--- config.mk ---
export PLATFORM = asap7
export DESIGN_NAME = xgriscv_lsu
export DESIGN_NICKNAME = d
export VERILOG_FILES = /design/src/rtl/xgriscv_lsu.sv
export SDC_FILE = /design/constraint.sdc
export NUM_CORES = 1
export LEC_CHECK = 0
export BUFFER_PORTS_ARGS = -buffer_cell BUFx4_ASAP7_75t_R
export CAP_MARGIN = 0
export CORE_MARGIN = 1
export CORE_UTILIZATION = 45
export CORNER = TC
export CTS_CLUSTER_SIZE = 25
export DETAILED_ROUTE_END_ITERATION = 8
export HOLD_SLACK_MARGIN = 12.0
export PLACE_DENSITY_LB_ADDON = 0.12
export SETUP_SLACK_MARGIN = 20.0
export SLEW_MARGIN = 30
export SYNTH_ARGS = -nofsm -noshare
export SYNTH_HDL_FRONTEND = slang
export SYNTH_SLANG_ARGS = --single-unit
export TNS_END_PERCENT = 100
--- constraint.sdc ---
# times in ps, capacitances in fF
create_clock -name clk -period 470 [get_ports clk]
set_input_delay 70.5 -clock clk [delete_from_list [all_inputs] [get_ports clk]]
set_output_delay 70.5 -clock clk [all_outputs]
set_load 0.5 [all_outputs]
--- src/rtl/xgriscv_lsu.sv ---
// Load/store unit between the M stage and a single-ported, variable-latency data memory.
// Define LSU_TIMEOUT_EN to bound BUSY at MAX_WAIT cycles and report a bus error via misalign.
module xgriscv_lsu #(
  parameter int ADDR_W   = 32,
  parameter int XLEN     = 32,
  parameter int MAX_WAIT = 15
) (
  input  logic              clk,
  input  logic              reset,
  input  logic              req_valid,
  input  logic              req_we,
  input  logic [ADDR_W-1:0] req_addr,
  input  logic [XLEN-1:0]   req_wdata,
  input  logic [1:0]        req_lwhb,
  input  logic [1:0]        req_swhb,
  input  logic              req_lu,
  output logic              stall,
  output logic              rsp_valid,
  output logic [XLEN-1:0]   rsp_rdata,
  output logic              misalign,
  output logic              mem_req,
  output logic              mem_we,
  output logic [ADDR_W-1:0] mem_addr,
  output logic [3:0]        mem_be,
  output logic [XLEN-1:0]   mem_wdata,
  input  logic              mem_ack,
  input  logic [XLEN-1:0]   mem_rdata
);

  localparam logic [1:0] SzHalf = 2'b01;
  localparam logic [1:0] SzByte = 2'b10;

  typedef enum logic [1:0] {IDLE, BUSY, DONE, ERR} lsuState_t;

  lsuState_t state, nextState;

  logic [ADDR_W-1:0] addrQ;
  logic [1:0]        sizeQ;
  logic              luQ;
  logic              weQ;
  logic [XLEN-1:0]   wdataQ;

  logic [1:0]        reqSize;
  logic              reqMisalign;
  logic [XLEN-1:0]   reqLanes;
  logic [XLEN-1:0]   laneData;
  logic [XLEN-1:0]   loadData;
  logic [3:0]        storeBe;
  logic              busy;
  logic              timeout;

  // Decode the incoming request: replicate store data across lanes and test alignment.
  always_comb begin
    reqSize     = req_we ? req_swhb : req_lwhb;
    reqLanes    = req_wdata;
    reqMisalign = 1'b0;
    case (reqSize)
      SzHalf: begin
        reqLanes    = {(XLEN/16){req_wdata[15:0]}};
        reqMisalign = req_addr[0];
      end
      SzByte: reqLanes = {(XLEN/8){req_wdata[7:0]}};
      default: reqMisalign = (req_addr[1:0] != 2'b00);
    endcase
  end

  // Bring the addressed lane down to bit 0 and extend it to the load size.
  always_comb begin
    laneData = mem_rdata >> {addrQ[1:0], 3'b000};
    case (sizeQ)
      SzByte:  loadData = luQ ? {{(XLEN-8){1'b0}}, laneData[7:0]}
                              : {{(XLEN-8){laneData[7]}}, laneData[7:0]};
      SzHalf:  loadData = luQ ? {{(XLEN-16){1'b0}}, laneData[15:0]}
                              : {{(XLEN-16){laneData[15]}}, laneData[15:0]};
      default: loadData = laneData;
    endcase
  end

  always_comb begin
    case (sizeQ)
      SzByte:  storeBe = 4'b0001 << addrQ[1:0];
      SzHalf:  storeBe = addrQ[1] ? 4'b1100 : 4'b0011;
      default: storeBe = 4'b1111;
    endcase
  end

`ifdef LSU_TIMEOUT_EN
  localparam int CntW = $clog2(MAX_WAIT + 1);

  logic [CntW-1:0] waitCnt;

  // Counts BUSY cycles without an ack; cleared whenever the unit is outside BUSY.
  always_ff @(posedge clk or posedge reset) begin
    if (reset) begin
      waitCnt <= '0;
    end else if (state != BUSY) begin
      waitCnt <= '0;
    end else if (!mem_ack) begin
      waitCnt <= waitCnt + 1'b1;
    end
  end

  assign timeout = (state == BUSY) && !mem_ack && (waitCnt == CntW'(MAX_WAIT - 1));
`else
  assign timeout = 1'b0;
`endif

  always_ff @(posedge clk or posedge reset) begin
    if (reset) begin
      state <= IDLE;
    end else begin
      state <= nextState;
    end
  end

  // IDLE passes req_valid straight to stall so the core freezes in the request cycle.
  always_comb begin
    nextState = state;
    stall     = 1'b0;
    mem_req   = 1'b0;
    rsp_valid = 1'b0;
    misalign  = 1'b0;
    case (state)
      IDLE: begin
        stall = req_valid;
        if (req_valid) begin
          nextState = reqMisalign ? ERR : BUSY;
        end
      end
      BUSY: begin
        stall   = 1'b1;
        mem_req = 1'b1;
        if (mem_ack) begin
          nextState = DONE;
        end else if (timeout) begin
          nextState = ERR;
        end
      end
      DONE: begin
        rsp_valid = !weQ;
        nextState = IDLE;
      end
      ERR: begin
        misalign  = 1'b1;
        nextState = IDLE;
      end
      default: nextState = IDLE;
    endcase
  end

  // Request capture in IDLE; response capture on ack (loads) or on a bus timeout.
  always_ff @(posedge clk or posedge reset) begin
    if (reset) begin
      addrQ     <= '0;
      sizeQ     <= '0;
      luQ       <= 1'b0;
      weQ       <= 1'b0;
      wdataQ    <= '0;
      rsp_rdata <= '0;
    end else begin
      if (state == IDLE && req_valid) begin
        addrQ  <= req_addr;
        sizeQ  <= reqSize;
        luQ    <= req_lu;
        weQ    <= req_we;
        wdataQ <= reqLanes;
      end
      if (state == BUSY && mem_ack && !weQ) begin
        rsp_rdata <= loadData;
      end else if (timeout) begin
        rsp_rdata <= XLEN'(32'hDEAD_BEEF);
      end
    end
  end

  assign busy      = (state == BUSY);
  assign mem_we    = busy && weQ;
  assign mem_addr  = busy ? {addrQ[ADDR_W-1:2], 2'b00} : '0;
  assign mem_be    = (busy && weQ) ? storeBe : 4'b0000;
  assign mem_wdata = (busy && weQ) ? wdataQ : '0;

endmodule

# Word level (Yosys, flattened, before mapping)
# Index checks and enable logic that the tools add are counted.
word_totals:
  inputBits: 106
  elab_cells: 47
  regBits: 102
classes:
  muxes: 20
  reduce_logical: 9
  eq_ne: 9
  shifts: 2
ops:
  columns: ["cell", "n"]
  rows:
  - ["32-bit two-way mux", 5]
  - ["32-bit case mux with 2 select lines", 2]
  - ["32-bit by 5-bit right shift with 32-bit output", 1]
  - ["2-bit == test (second input constant)", 4]
  - ["2-bit two-way mux", 4]
  - ["4-bit two-way mux", 2]
  - ["4-bit case mux with 2 select lines", 1]
  - ["2-bit by 1-bit == test with 1-bit output (second input constant)", 3]
  - ["2-bit case mux with 3 select lines", 1]
  - ["1-bit logical AND", 4]
  - ["2-bit != test (second input constant)", 2]
  - ["1-bit case mux with 2 select lines", 2]
  - ["1-bit by 2-bit left shift with 4-bit output (first input constant)", 1]
  - ["1-bit two-way mux", 3]
  - ["2-bit zero test", 1]
  - ["2-bit AND reduction", 1]
  - ["2-bit nonzero test", 1]
  - ["2-bit OR reduction", 1]
  - ["1-bit zero test", 1]

# Longest topological paths before layout
# Gate-level depths: netlist of run 1.
depth:
  depth_word: 6
  mapped_depth: 7
  mapped_depth_nobuf: 5

# Least setup slack after synthesis of run 1
# Ideal clock, no wire load.
synth_timing:
  path_kind: "reg-to-output"
  startpoint: "register addrQ[0]"
  endpoint: "output port mem_be[2]"
  slack_ps: 191.3
  path_buffers: 3
  t_required_ps: 399.5
  path_stages_with_launch: 6
  arrival_ps: 208.2
  cell_sequence: "DFFASRHQNx1 BUFx2 BUFx2 BUFx2 AND2x2 OA21x2"
synth_via:
  elab_chain_cells: 3
synth_lines:
  columns: ["item", "line_no", "source"]
  rows:
  - ["start: declaration", "37", "logic [ADDR_W-1:0] addrQ;"]
  - ["start signal: assignment", "162", "addrQ <= req_addr;"]
  - ["1-bit by 2-bit left shift with 4-bit output", "81", "SzByte: storeBe = 4'b0001 << addrQ[1:0];"]
  - ["4-bit case mux with 2 select lines", "80", "case (sizeQ)"]
  - ["4-bit two-way mux", "179", "assign mem_be = (busy && weQ) ? storeBe : 4'b0000;"]
  - ["end: declaration", "24", "output logic [3:0] mem_be,"]
# Every way passes these cells.

# Worst setup path in the final report of run 1
layout_timing:
  startpoint: "register state[1]"
  endpoint: "output port mem_wdata[4]"
layout_via:
  elab_chain_cells: 3
layout_lines:
  columns: ["item", "line_no", "source"]
  rows:
  - ["start: declaration", "35", "lsuState_t state, nextState;"]
  - ["start signal: assignment", "112", "state <= nextState;"]
  - ["2-bit by 1-bit == test with 1-bit output", "176", "assign busy = (state == BUSY);"]
  - ["1-bit logical AND", "180", "assign mem_wdata = (busy && weQ) ? wdataQ : '0;"]
  - ["32-bit two-way mux", "180", null]
  - ["end: declaration", "25", "output logic [XLEN-1:0] mem_wdata,"]
# Every way passes these cells.

==> out/metrics.csv, run 1 <==
stage,metric,value,unit
outcome,status,"complete, no violations",
setup_path,cp-start-kind,register,
sta,hold_viol_final,0,
logic_synthesis,synth_warnings,1,
setup_path,arrival,351,ps
power,leakagePower,85.90,nW
setup_path,cp_slowest_stage_delay,84,ps
route,wire_per_inst,2.095,um
cts,cts_sinks,102,
power,p_per_area,13000,mW/mm^2
cts,cts-root-buf,BUFx4,
logic_synthesis,syn-cell-area,83.12,um^2
global_route,grt_pass1_vias,6400,
floorplanning,ios,211,
sta,fin_setup_tns,0,ps
cts,cts_setup_buffers,0,
route,wl_m2,737,um
sta,clock_skew,3.844,ps
floorplanning,fp-row-count,50,
flow_run,cap_violations,0,
logic_synthesis,syn_avg_cell_area,0.1395,um^2
global_route,grt_use_total,10.22,%
cts,clock_latency,65,ps
setup_path,critical_path_required,400,ps
setup_path,crit_chain,INVx1 > OR3x1 > BUFx6f > NOR2x1 > BUFx4,
setup_path,crit_buf_inv,3,
route,drc,0,
setup_path,path_delay_family,buffers and inverters,
global_route,grt_pass1_wl,3210,um
logic_synthesis,synth_seq_cells,102,
sta,min_period,421.3,ps
floorplanning,die-area,243.0,um^2
floorplanning,core_area,183.0,um^2
setup_path,crit_type,register to primary output,
place,dp_hpwl,1618,um
setup_path,cp_max_fo,26,
global_route,grt_max_degree,53,
sta,finalSetupViolCount,0,
finish,area_growth,33.80,%
route,drtIter0Drc,236,
logic_synthesis,synth-seq-area-share,46.52,%
cts,cts_tree,built,
sta,rsz0062_at_grt,false,
floorplanning,die_w,15.59,um
finish,num_antenna_cells,0,
route,num_vias,6709,
logic_synthesis,synth_cell_type_count,30,
setup_path,crit_path_end_kind,primary output,
finish,layout-drive-gt1-share,42.12,%
cts,cts_max_level,3,
route,viasPerCell,6.790,
logic_synthesis,synth_cells,596,
cts,cts_buffers,9,
cts,cts-resized-gates,0,
floorplanning,die_h,15.59,um
cts,clk_pin_slew,30,ps
cts,cts_buffer_depth,2,
power,finalPower,1.446,mW
cts,hold_buffers,0,
sta,fin_crit_sh,89.64,%
route,ant_nets,0,
setup_path,cp_slowest_cell,DFFASRHQNx1,
sta,fmax,2374,MHz
power,ir_worst_vdd,3.141,mV
route,m4_length,250,um
route,dr.pass1.iters,4,
sta,worstMarginPinSlew,177.6,ps
place,gp_congestion,0.6051,
sta,drv_slew,0,
sta,hold_ws,28.98,ps
global_route,grt_remaining_overflow,0,
worst_hold_path,min_path_type,primary input to register,
finish,nFillCells,1007,
route,wl,2070,um
finish,finalNetCount,990,
place,portBuffers,208,
route,wl_m3,919,um
sta,slew_headroom,44.50,%
floorplanning,initial_core_util,45.43,%
==> power breakdown <==
group | internal, mW | total (mW) | switching, mW | leakage [nW]
sequential | 0.438 | 0.535 | 0.0969 | 18.3
clock | 0.0503 | 0.137 | 0.0863 | 1.87
combinational | 0.448 | 0.775 | 0.327 | 65.7
total | 0.936 | 1.45 | 0.510 | 85.9
==> state kept, by name, summed over array words and instances, names as in the netlist <==
signal     count
luQ            1
weQ            1
addrQ         32
wdataQ        32
sizeQ          2
state          2
rsp_rdata     32
==> cells by family after synthesis <==
kind of cell | count (synthesis) | share of synthesized area, %
compound gates | 196 | 25.00
simple gates | 201 | 21.35
xor+xnor | 2 | 0.3859
buf+inv | 93 | 6.648
flops | 102 | 46.52
other cells | 2 | 0.1052
==> cell usage in the layout (no fill, tap or decap), types with 8 or more instances in the layout <==
cell / netlist / final
AO21x1: 59 / 59
NOR2x1: 65 / 65
TIEHIx1: 1 / 102
DFFASRHQNx1: 102 / 102
AO22x1: 8 / 8
BUFx4: 1 / 217
BUFx3: 4 / 8
OA21x2: 86 / 86
INVx1: 47 / 46
OR2x2: 8 / 8
NAND2x1: 73 / 73
AO221x1: 24 / 24
OA211x2: 11 / 11
AND2x2: 28 / 28
AND3x1: 16 / 16
==> metal layers <==
layer | vias up | part of all wire, % | global-route usage (%)
M1 | 2469 | - | -
M6 | 2 | 0 | 0
M7 | - | 0 | 0
M3 | 527 | 44 | 18.58
M4 | 154 | 12 | 4.218
M2 | 3553 | 36 | 22.82
M5 | 4 | 7.9 | 5.189
==> final timing paths <==
check                        startpoint             to  slack, ps  cells past startpoint
setup reg to reg               state[0]  rsp_rdata[27]        131                      4
hold / removal             req_addr[11]      addrQ[11]         29                      2
setup / recovery               state[1]   mem_wdata[4]         49                      5
max in group asynchronous         reset  rsp_rdata[18]        312                      3
hold reg to reg            rsp_rdata[0]   rsp_rdata[0]         69                      2
min in group asynchronous         reset      addrQ[18]         34                      2
==> metrics by stage <==
step / cells / utilization, % / instance area (um^2) / setup slack (ps)
finish: 988 / 60.78 / 111.2 / 48.71
floorplan: 698 / - / 87.58 / 128.5
detailed placement: 973 / 59.82 / 109.5 / 125.3
CTS: 988 / 60.78 / 111.2 / 47.37
global route: 988 / 60.78 / 111.2 / 31.26
global placement: 973 / 59.82 / 109.5 / 138.6
==> synthesized netlist by cell type <==
master / n / share of area [%]
AND2x2: 28 / 2.9
AND3x1: 16 / 1.7
AND4x1: 4 / 0.49
AND5x1: 1 / 0.14
AO21x1: 59 / 6.2
AO21x2: 1 / 0.12
AO221x1: 24 / 4.2
AO22x1: 8 / 1.3
AO32x1: 2 / 0.28
AOI21x1: 3 / 0.42
AOI221x1: 1 / 0.25
BUFx2: 37 / 3.2
BUFx3: 4 / 0.42
BUFx4: 1 / 0.12
BUFx6f: 1 / 0.18
DFFASRHQNx1: 102 / 47
INVx1: 47 / 2.5
INVx2: 3 / 0.21
NAND2x1: 73 / 7.7
NAND2x2: 1 / 0.18
NOR2x1: 65 / 6.8
OA211x2: 11 / 1.5
OA21x2: 86 / 11
OAI21x1: 1 / 0.14
OR2x2: 8 / 0.84
OR3x1: 4 / 0.42
OR4x1: 1 / 0.12
TIEHIx1: 1 / 0.053
TIELOx1: 1 / 0.053
XNOR2x2: 2 / 0.39
==> cell type report <==
class	count	area [um^2]	area share [%]
Inverter	50	2.260	2.032
Multi-Input combinational cell	399	38.84	34.92
Tie cell	104	4.549	4.090
Clock buffer	11	1.196	1.075
Tap cell	100	2.916	2.622
Sequential cell	102	38.67	34.77
Clock inverter	4	0.5686	0.5113
Timing Repair Buffer	218	22.22	19.98
Note: power is estimated with default switching activity, not from simulation.
==> run 2: changes to the inputs <==
--- a/constraint.sdc
+++ b/constraint.sdc
@@ -4,2 +4,2 @@
 set_output_delay 70.5 -clock clk [all_outputs]
-set_load 0.5 [all_outputs]
+set_load 1 [all_outputs]
==> out/metrics.csv, run 2 (synthesis gave the netlist of run 1 again) <==
stage,metric,value,unit,change
power,ir_worst_vdd,3.296,mV,was 3.141 mV
finish,final_common_cell,BUFx4,,unchanged
power,combinationalPowerShare,53.7,%,was 53.6%
setup_path,critical_path_required,400,ps,about the same
floorplanning,fp-row-count,50,,unchanged
route,wire_per_inst,2.087,um,was 2.095 um
global_route,grt_pass1_wl,3218,um,was 3210 um
place,gp_congestion,0.6051,,unchanged
cts,cts_max_level,3,,unchanged
finish,top_regs,"addrQ: 32 flops, rsp_rdata: 32 flops, wdataQ: 32 flops",,unchanged
finish,num_antenna_cells,0,,unchanged
floorplanning,die_h,15.59,um,unchanged
route,drc,0,,unchanged
cts,hold_buffers,0,,unchanged
place,dp_hpwl,1603,um,was 1618 um
setup_path,r2r_cells,4,,unchanged
route,num_vias,6771,,was 6709
worst_hold_path,min_path_type,primary input to register,,unchanged
setup_path,cp-start-kind,register,,unchanged
power,internal_power,0.9566,mW,was 0.9361 mW
global_route,grt_use_total,10.23,%,was 10.22%
setup_path,worst-r2r-setup-slack,136,ps,was 131 ps
setup_path,r2r-end,rsp_rdata[30],,was rsp_rdata[27]
power,power_frac_seq,36.1,%,was 37.0%
cts,clk_pin_slew,29,ps,was 30 ps
sta,min_period,426.1,ps,was 421.3 ps
sta,fmax,2347,MHz,was 2374 MHz
sta,fin_setup_tns,0,ps,unchanged
power,leakagePower,86.41,nW,was 85.90 nW
outcome,status,"complete, no violations",,unchanged
power,switchingPower,0.5248,mW,was 0.5098 mW
route,drtIter0Drc,215,,was 236
finish,layout-drive-gt1-share,42.05,%,was 42.12%
setup_path,crit_buf_inv,3,,unchanged
cts,clock_latency,65,ps,about the same
route,m4_length,256,um,was 250 um
floorplanning,initial_core_util,45.43,%,unchanged
setup_path,crit_path_end_kind,primary output,,unchanged
power,p_sw_share,35.42,%,was 35.25%
setup_path,cp_max_fo,26,,unchanged
sta,slew_headroom,45.40,%,was 44.50%
cts,cts_buffers,9,,unchanged
finish,finalNetCount,990,,unchanged
sta,finalSetupViolCount,0,,unchanged
finish,final_cell_mix,"BUFx4 (217), DFFASRHQNx1 (102), TIEHIx1 (102), OA21x2 (86), NAND2x1 (73)",,unchanged
route,wl,2060,um,was 2070 um
cts,cts-root-buf,BUFx4,,unchanged
floorplanning,die_w,15.59,um,unchanged
floorplanning,ios,211,,unchanged
finish,finish.instance_area,111.3,um^2,was 111.2 um^2
finish,area_growth,33.87,%,was 33.80%
setup_path,cp_slowest_cell,DFFASRHQNx1,,unchanged
cts,cts_tree,built,,unchanged
cts,cts_setup_buffers,0,,unchanged
setup_path,r2r_start,state[0],,unchanged
power,p_per_area,13310,mW/mm^2,was 13000 mW/mm^2
finish,nFillCells,1024,,was 1007
place,portBuffers,208,,unchanged
setup_path,cp_slowest_stage_delay,84,ps,about the same
sta,worstMarginPinSlew,174.7,ps,was 177.6 ps
cts,cts-resized-gates,0,,unchanged
finish,fin_util,60.81,%,was 60.78%
setup_path,crit_type,register to primary output,,unchanged
worst_hold_path,min_from,req_addr[23],,was req_addr[11]
global_route,grt_remaining_overflow,0,,unchanged
sta,clock_skew,3.646,ps,was 3.844 ps
floorplanning,die-area,243.0,um^2,unchanged
place,placed_cell_area,109.5,um^2,unchanged
power,finalPower,1.482,mW,was 1.446 mW
power,p_clk_share,10.2,%,was 9.4%
flow_run,cap_violations,0,,unchanged
cts,cts_sinks,102,,unchanged
finish,regArea,38.67,um^2,unchanged
route,wl_m2,733,um,was 737 um
sta,hold_ws,29.50,ps,was 28.98 ps
floorplanning,core_area,183.0,um^2,unchanged
worst_hold_path,hold_end,addrQ[23],,was addrQ[11]
setup_path,crit_chain,INVx1 > OR3x1 > BUFx6f > NOR2x1 > BUFx4,,unchanged
setup_path,path_delay_family,buffers and inverters,,unchanged
finish,multi_input_area,38.84,um^2,unchanged
route,dr.pass1.iters,4,,unchanged
sta,hold_viol_final,0,,unchanged
route,viasPerCell,6.860,,was 6.790
global_route,grt_max_degree,53,,unchanged
cts,cts_buffer_depth,2,,unchanged
sta,rsz0062_at_grt,false,,unchanged
route,ant_nets,0,,unchanged
sta,drv_slew,0,,unchanged
sta,fin_crit_sh,90.66,%,was 89.64%
global_route,grt_pass1_vias,6325,,was 6400
route,wl_m3,912,um,was 919 um
worst_hold_path,whs_path_depth,2,,unchanged
setup_path,arrival,356,ps,was 351 ps
## run 2: cell types whose count changed in the layout (fill, tap and decap cells not counted)
cell | before | now
BUFx10 | 1 | 3
INVx4 | 2 | 0
BUFx2 | 1 | 0
BUFx8 | 0 | 1
CKINVDCx5p33 | 1 | 0
INVx3 | 2 | 1
INVx6 | 0 | 1
## run 2: area by class of cell
type / instances / area share, %
Multi-Input combinational cell: 399 / 34.91
Sequential cell: 102 / 34.75
Timing Repair Buffer: 218 / 19.97
Tie cell: 104 / 4.088
Tap cell: 100 / 2.621
Inverter: 50 / 2.031
Clock buffer: 13 / 1.533
Clock inverter: 1 / 0.1048
## run 2: worst max path at each step
stage | from | end | slack (ps) | cells past startpoint
after global routing | state[1] | mem_wdata[1] | 28 | 5
after CTS | state[1] | mem_wdata[18] | 48 | 5
after detailed placement | state[1] | mem_wdata[18] | 125 | 5
after floorplan | reset | addrQ[0] | 129 | 1
after global placement | state[1] | mem_wdata[1] | 137 | 5
final | state[1] | mem_wdata[18] | 44 | 5
## run 2: per-stage QoR
stage / cells / setup slack, ps
after floorplan: 698 / 128.5
after global placement: 973 / 137.4
after CTS: 987 / 47.92
after detailed placement: 973 / 124.9
after global routing: 987 / 28.45
final: 987 / 43.91
## run 2: power groups by stage
stage | logic, mW | clock network (mW) | registers, mW
after floorplan | 0.547 | 0 | 0.528
after global routing | 0.834 | 0.161 | 0.543
after CTS | 0.799 | 0.153 | 0.535
final | 0.795 | 0.151 | 0.535
after detailed placement | 0.797 | 0 | 0.542
after global placement | 0.788 | 0 | 0.542
## run 2: per-layer routing
metal / up-vias / track usage, % / part of all wire [%]
M1: 2468 / - / -
M2: 3641 / 23.49 / 36
M3: 515 / 18.33 / 44
M4: 141 / 4.025 / 12
M5: 4 / 5.055 / 7.6
M6: 2 / 0 / 0
M7: - / 0 / 0
==> run 3: changes to the inputs <==
Settings changed: CTS_BUF_LIST from default to BUFx8_ASAP7_75t_R, SETUP_SLACK_MARGIN 20.0 to default.
==> out/metrics.csv, run 3 (synthesis gave the netlist of run 1 again) <==
stage,metric,value,unit,change
outcome,status,"complete, no violations",,unchanged
cts,cts_tree,built,,unchanged
setup_path,path_delay_family,buffers and inverters,,unchanged
setup_path,cp_slowest_stage_delay,81,ps,was 84 ps
global_route,grt_use_total,10.21,%,was 10.23%
place,dpl.cell_count,973,,unchanged
power,internal_power,0.9641,mW,was 0.9566 mW
setup_path,crit_chain,INVx1 > OR3x1 > BUFx6f > NOR2x1 > BUFx4,,unchanged
cts,cts-root-buf,BUFx8,,was BUFx4
sta,fin_setup_tns,0,ps,unchanged
route,wl_m3,918,um,was 912 um
floorplanning,die_w,15.59,um,unchanged
floorplanning,die_h,15.59,um,unchanged
place,placed_cell_area,109.5,um^2,unchanged
floorplanning,fp-row-count,50,,unchanged
power,p_per_area,13380,mW/mm^2,was 13310 mW/mm^2
global_route,grt_pass1_vias,6368,,was 6325
power,p_clk_share,10.7,%,was 10.2%
sta,slew_headroom,47.89,%,was 45.40%
finish,finalNetCount,990,,unchanged
floorplanning,die-area,243.0,um^2,unchanged
finish,num_antenna_cells,0,,unchanged
setup_path,arrival,342,ps,was 356 ps
setup_path,crit_path_end_kind,primary output,,unchanged
floorplanning,initial_core_util,45.43,%,unchanged
global_route,grt_max_degree,53,,unchanged
finish,layout-drive-gt1-share,42.05,%,unchanged
route,wl_m2,729,um,was 733 um
cts,cts_buffer_depth,2,,unchanged
setup_path,crit_type,register to primary output,,unchanged
finish,nFillCells,1028,,was 1024
finish,finish.instance_area,111.5,um^2,was 111.3 um^2
finish,fin_util,60.93,%,was 60.81%
power,switchingPower,0.5276,mW,was 0.5248 mW
sta,fin_crit_sh,87.84,%,was 90.66%
power,power_frac_seq,36.0,%,was 36.1%
cts,cts_sinks,102,,unchanged
setup_path,cp_slowest_cell,DFFASRHQNx1,,unchanged
place,dp_hpwl,1603,um,unchanged
finish,area_growth,34.13,%,was 33.87%
cts,clock_latency,54,ps,was 65 ps
sta,worstMarginPinSlew,166.7,ps,was 174.7 ps
power,finalPower,1.492,mW,was 1.482 mW
finish,top_regs,"addrQ: 32 flops, rsp_rdata: 32 flops, wdataQ: 32 flops",,unchanged
route,wire_per_inst,2.087,um,unchanged
route,drc,0,,unchanged
route,drtIter0Drc,220,,was 215
setup_path,cp_max_fo,26,,unchanged
sta,rsz0062_at_grt,false,,unchanged
sta,drv_slew,0,,unchanged
flow_run,cap_violations,0,,unchanged
cts,cts_setup_buffers,0,,unchanged
sta,hold_viol_final,0,,unchanged
power,combinationalPowerShare,53.3,%,was 53.7%
route,m4_length,257,um,was 256 um
cts,cts_buffers,9,,unchanged
setup_path,crit_buf_inv,3,,unchanged
sta,fmax,2422,MHz,was 2347 MHz
setup_path,critical_path_required,400,ps,about the same
power,leakagePower,86.72,nW,was 86.41 nW
route,viasPerCell,6.826,,was 6.860
route,wl,2060,um,unchanged
sta,clock_skew,2.888,ps,was 3.646 ps
place,portBuffers,208,,unchanged
global_route,grt_pass1_wl,3221,um,was 3218 um
cts,clk_pin_slew,19,ps,was 29 ps
route,num_vias,6737,,was 6771
finish,final_cell_mix,"BUFx4 (208), DFFASRHQNx1 (102), TIEHIx1 (102), OA21x2 (86), NAND2x1 (73)",,"was BUFx4 (217), DFFASRHQNx1 (102), TIEHIx1 (102), OA21x2 (86), NAND2x1 (73)"
floorplanning,core_area,183.0,um^2,unchanged
cts,hold_buffers,0,,unchanged
sta,min_period,412.8,ps,was 426.1 ps
cts,cts_max_level,3,,unchanged
finish,fin_cells,987,,unchanged
floorplanning,ios,211,,unchanged
setup_path,cp-start-kind,register,,unchanged
finish,final_common_cell,BUFx4,,unchanged
route,ant_nets,0,,unchanged
sta,finalSetupViolCount,0,,unchanged
worst_hold_path,min_path_type,primary input to register,,unchanged
power,ir_worst_vdd,3.302,mV,was 3.296 mV
power,p_sw_share,35.37,%,was 35.42%
place,gp_congestion,0.6051,,unchanged
cts,cts-resized-gates,0,,unchanged
route,dr.pass1.iters,4,,unchanged
global_route,grt_remaining_overflow,0,,unchanged
run 3: worst register-to-register path, stage delays in order, from the launching register on:
cell	delay [ps]
DFFASRHQNx1	79
INVx1	31
AND4x1	86
AND5x1	80
AO221x1	39
run 3: worst paths after layout:
kind                       slack, ps  depth (start not counted)            end    startpoint
setup / recovery                  57                          5  mem_wdata[18]      state[1]
hold / removal                    44                          2       addrQ[8]   req_addr[8]
setup reg to reg                 138                          4  rsp_rdata[30]      state[0]
hold reg to reg                   69                          2   rsp_rdata[0]  rsp_rdata[0]
max in group asynchronous        299                          3  rsp_rdata[19]         reset
min in group asynchronous         53                          2      addrQ[18]         reset
run 3: layout make-up:
class | instances | area [um^2] | share of cell area (%)
Sequential cell | 102 | 38.67 | 34.68
Clock buffer | 10 | 1.750 | 1.569
Timing Repair Buffer | 218 | 22.22 | 19.93
Inverter | 50 | 2.260 | 2.027
Tap cell | 100 | 2.916 | 2.615
Clock inverter | 4 | 0.2916 | 0.2615
Multi-Input combinational cell | 399 | 38.84 | 34.84
Tie cell | 104 | 4.549 | 4.080
run 3: through the flow:
step	worst slack (ps)	hold slack, ps
floorplan	128.5	66.82
global placement	137.4	69.79
detailed placement	124.9	69.87
CTS	62.75	42.27
global route	45.24	40.31
finish	57.17	44.13
run 3: power by group through the flow:
stage	Combinational, mW	Clock [mW]	Sequential, mW
6_report	0.795	0.159	0.537
5_1_grt	0.834	0.168	0.545
4_1_cts	0.799	0.162	0.537
3_5_place_dp	0.797	0	0.542
3_3_place_gp	0.788	0	0.542
2_1_floorplan	0.547	0	0.528
run 3: per-layer routing:
layer	track usage, %	part of all wire (%)	vias up
M7	0	0	-
M6	0	0	2
M5	5.005	7.5	4
M4	4.025	12	145
M3	18.51	45	511
M2	23.23	35	3607
M1	-	-	2468
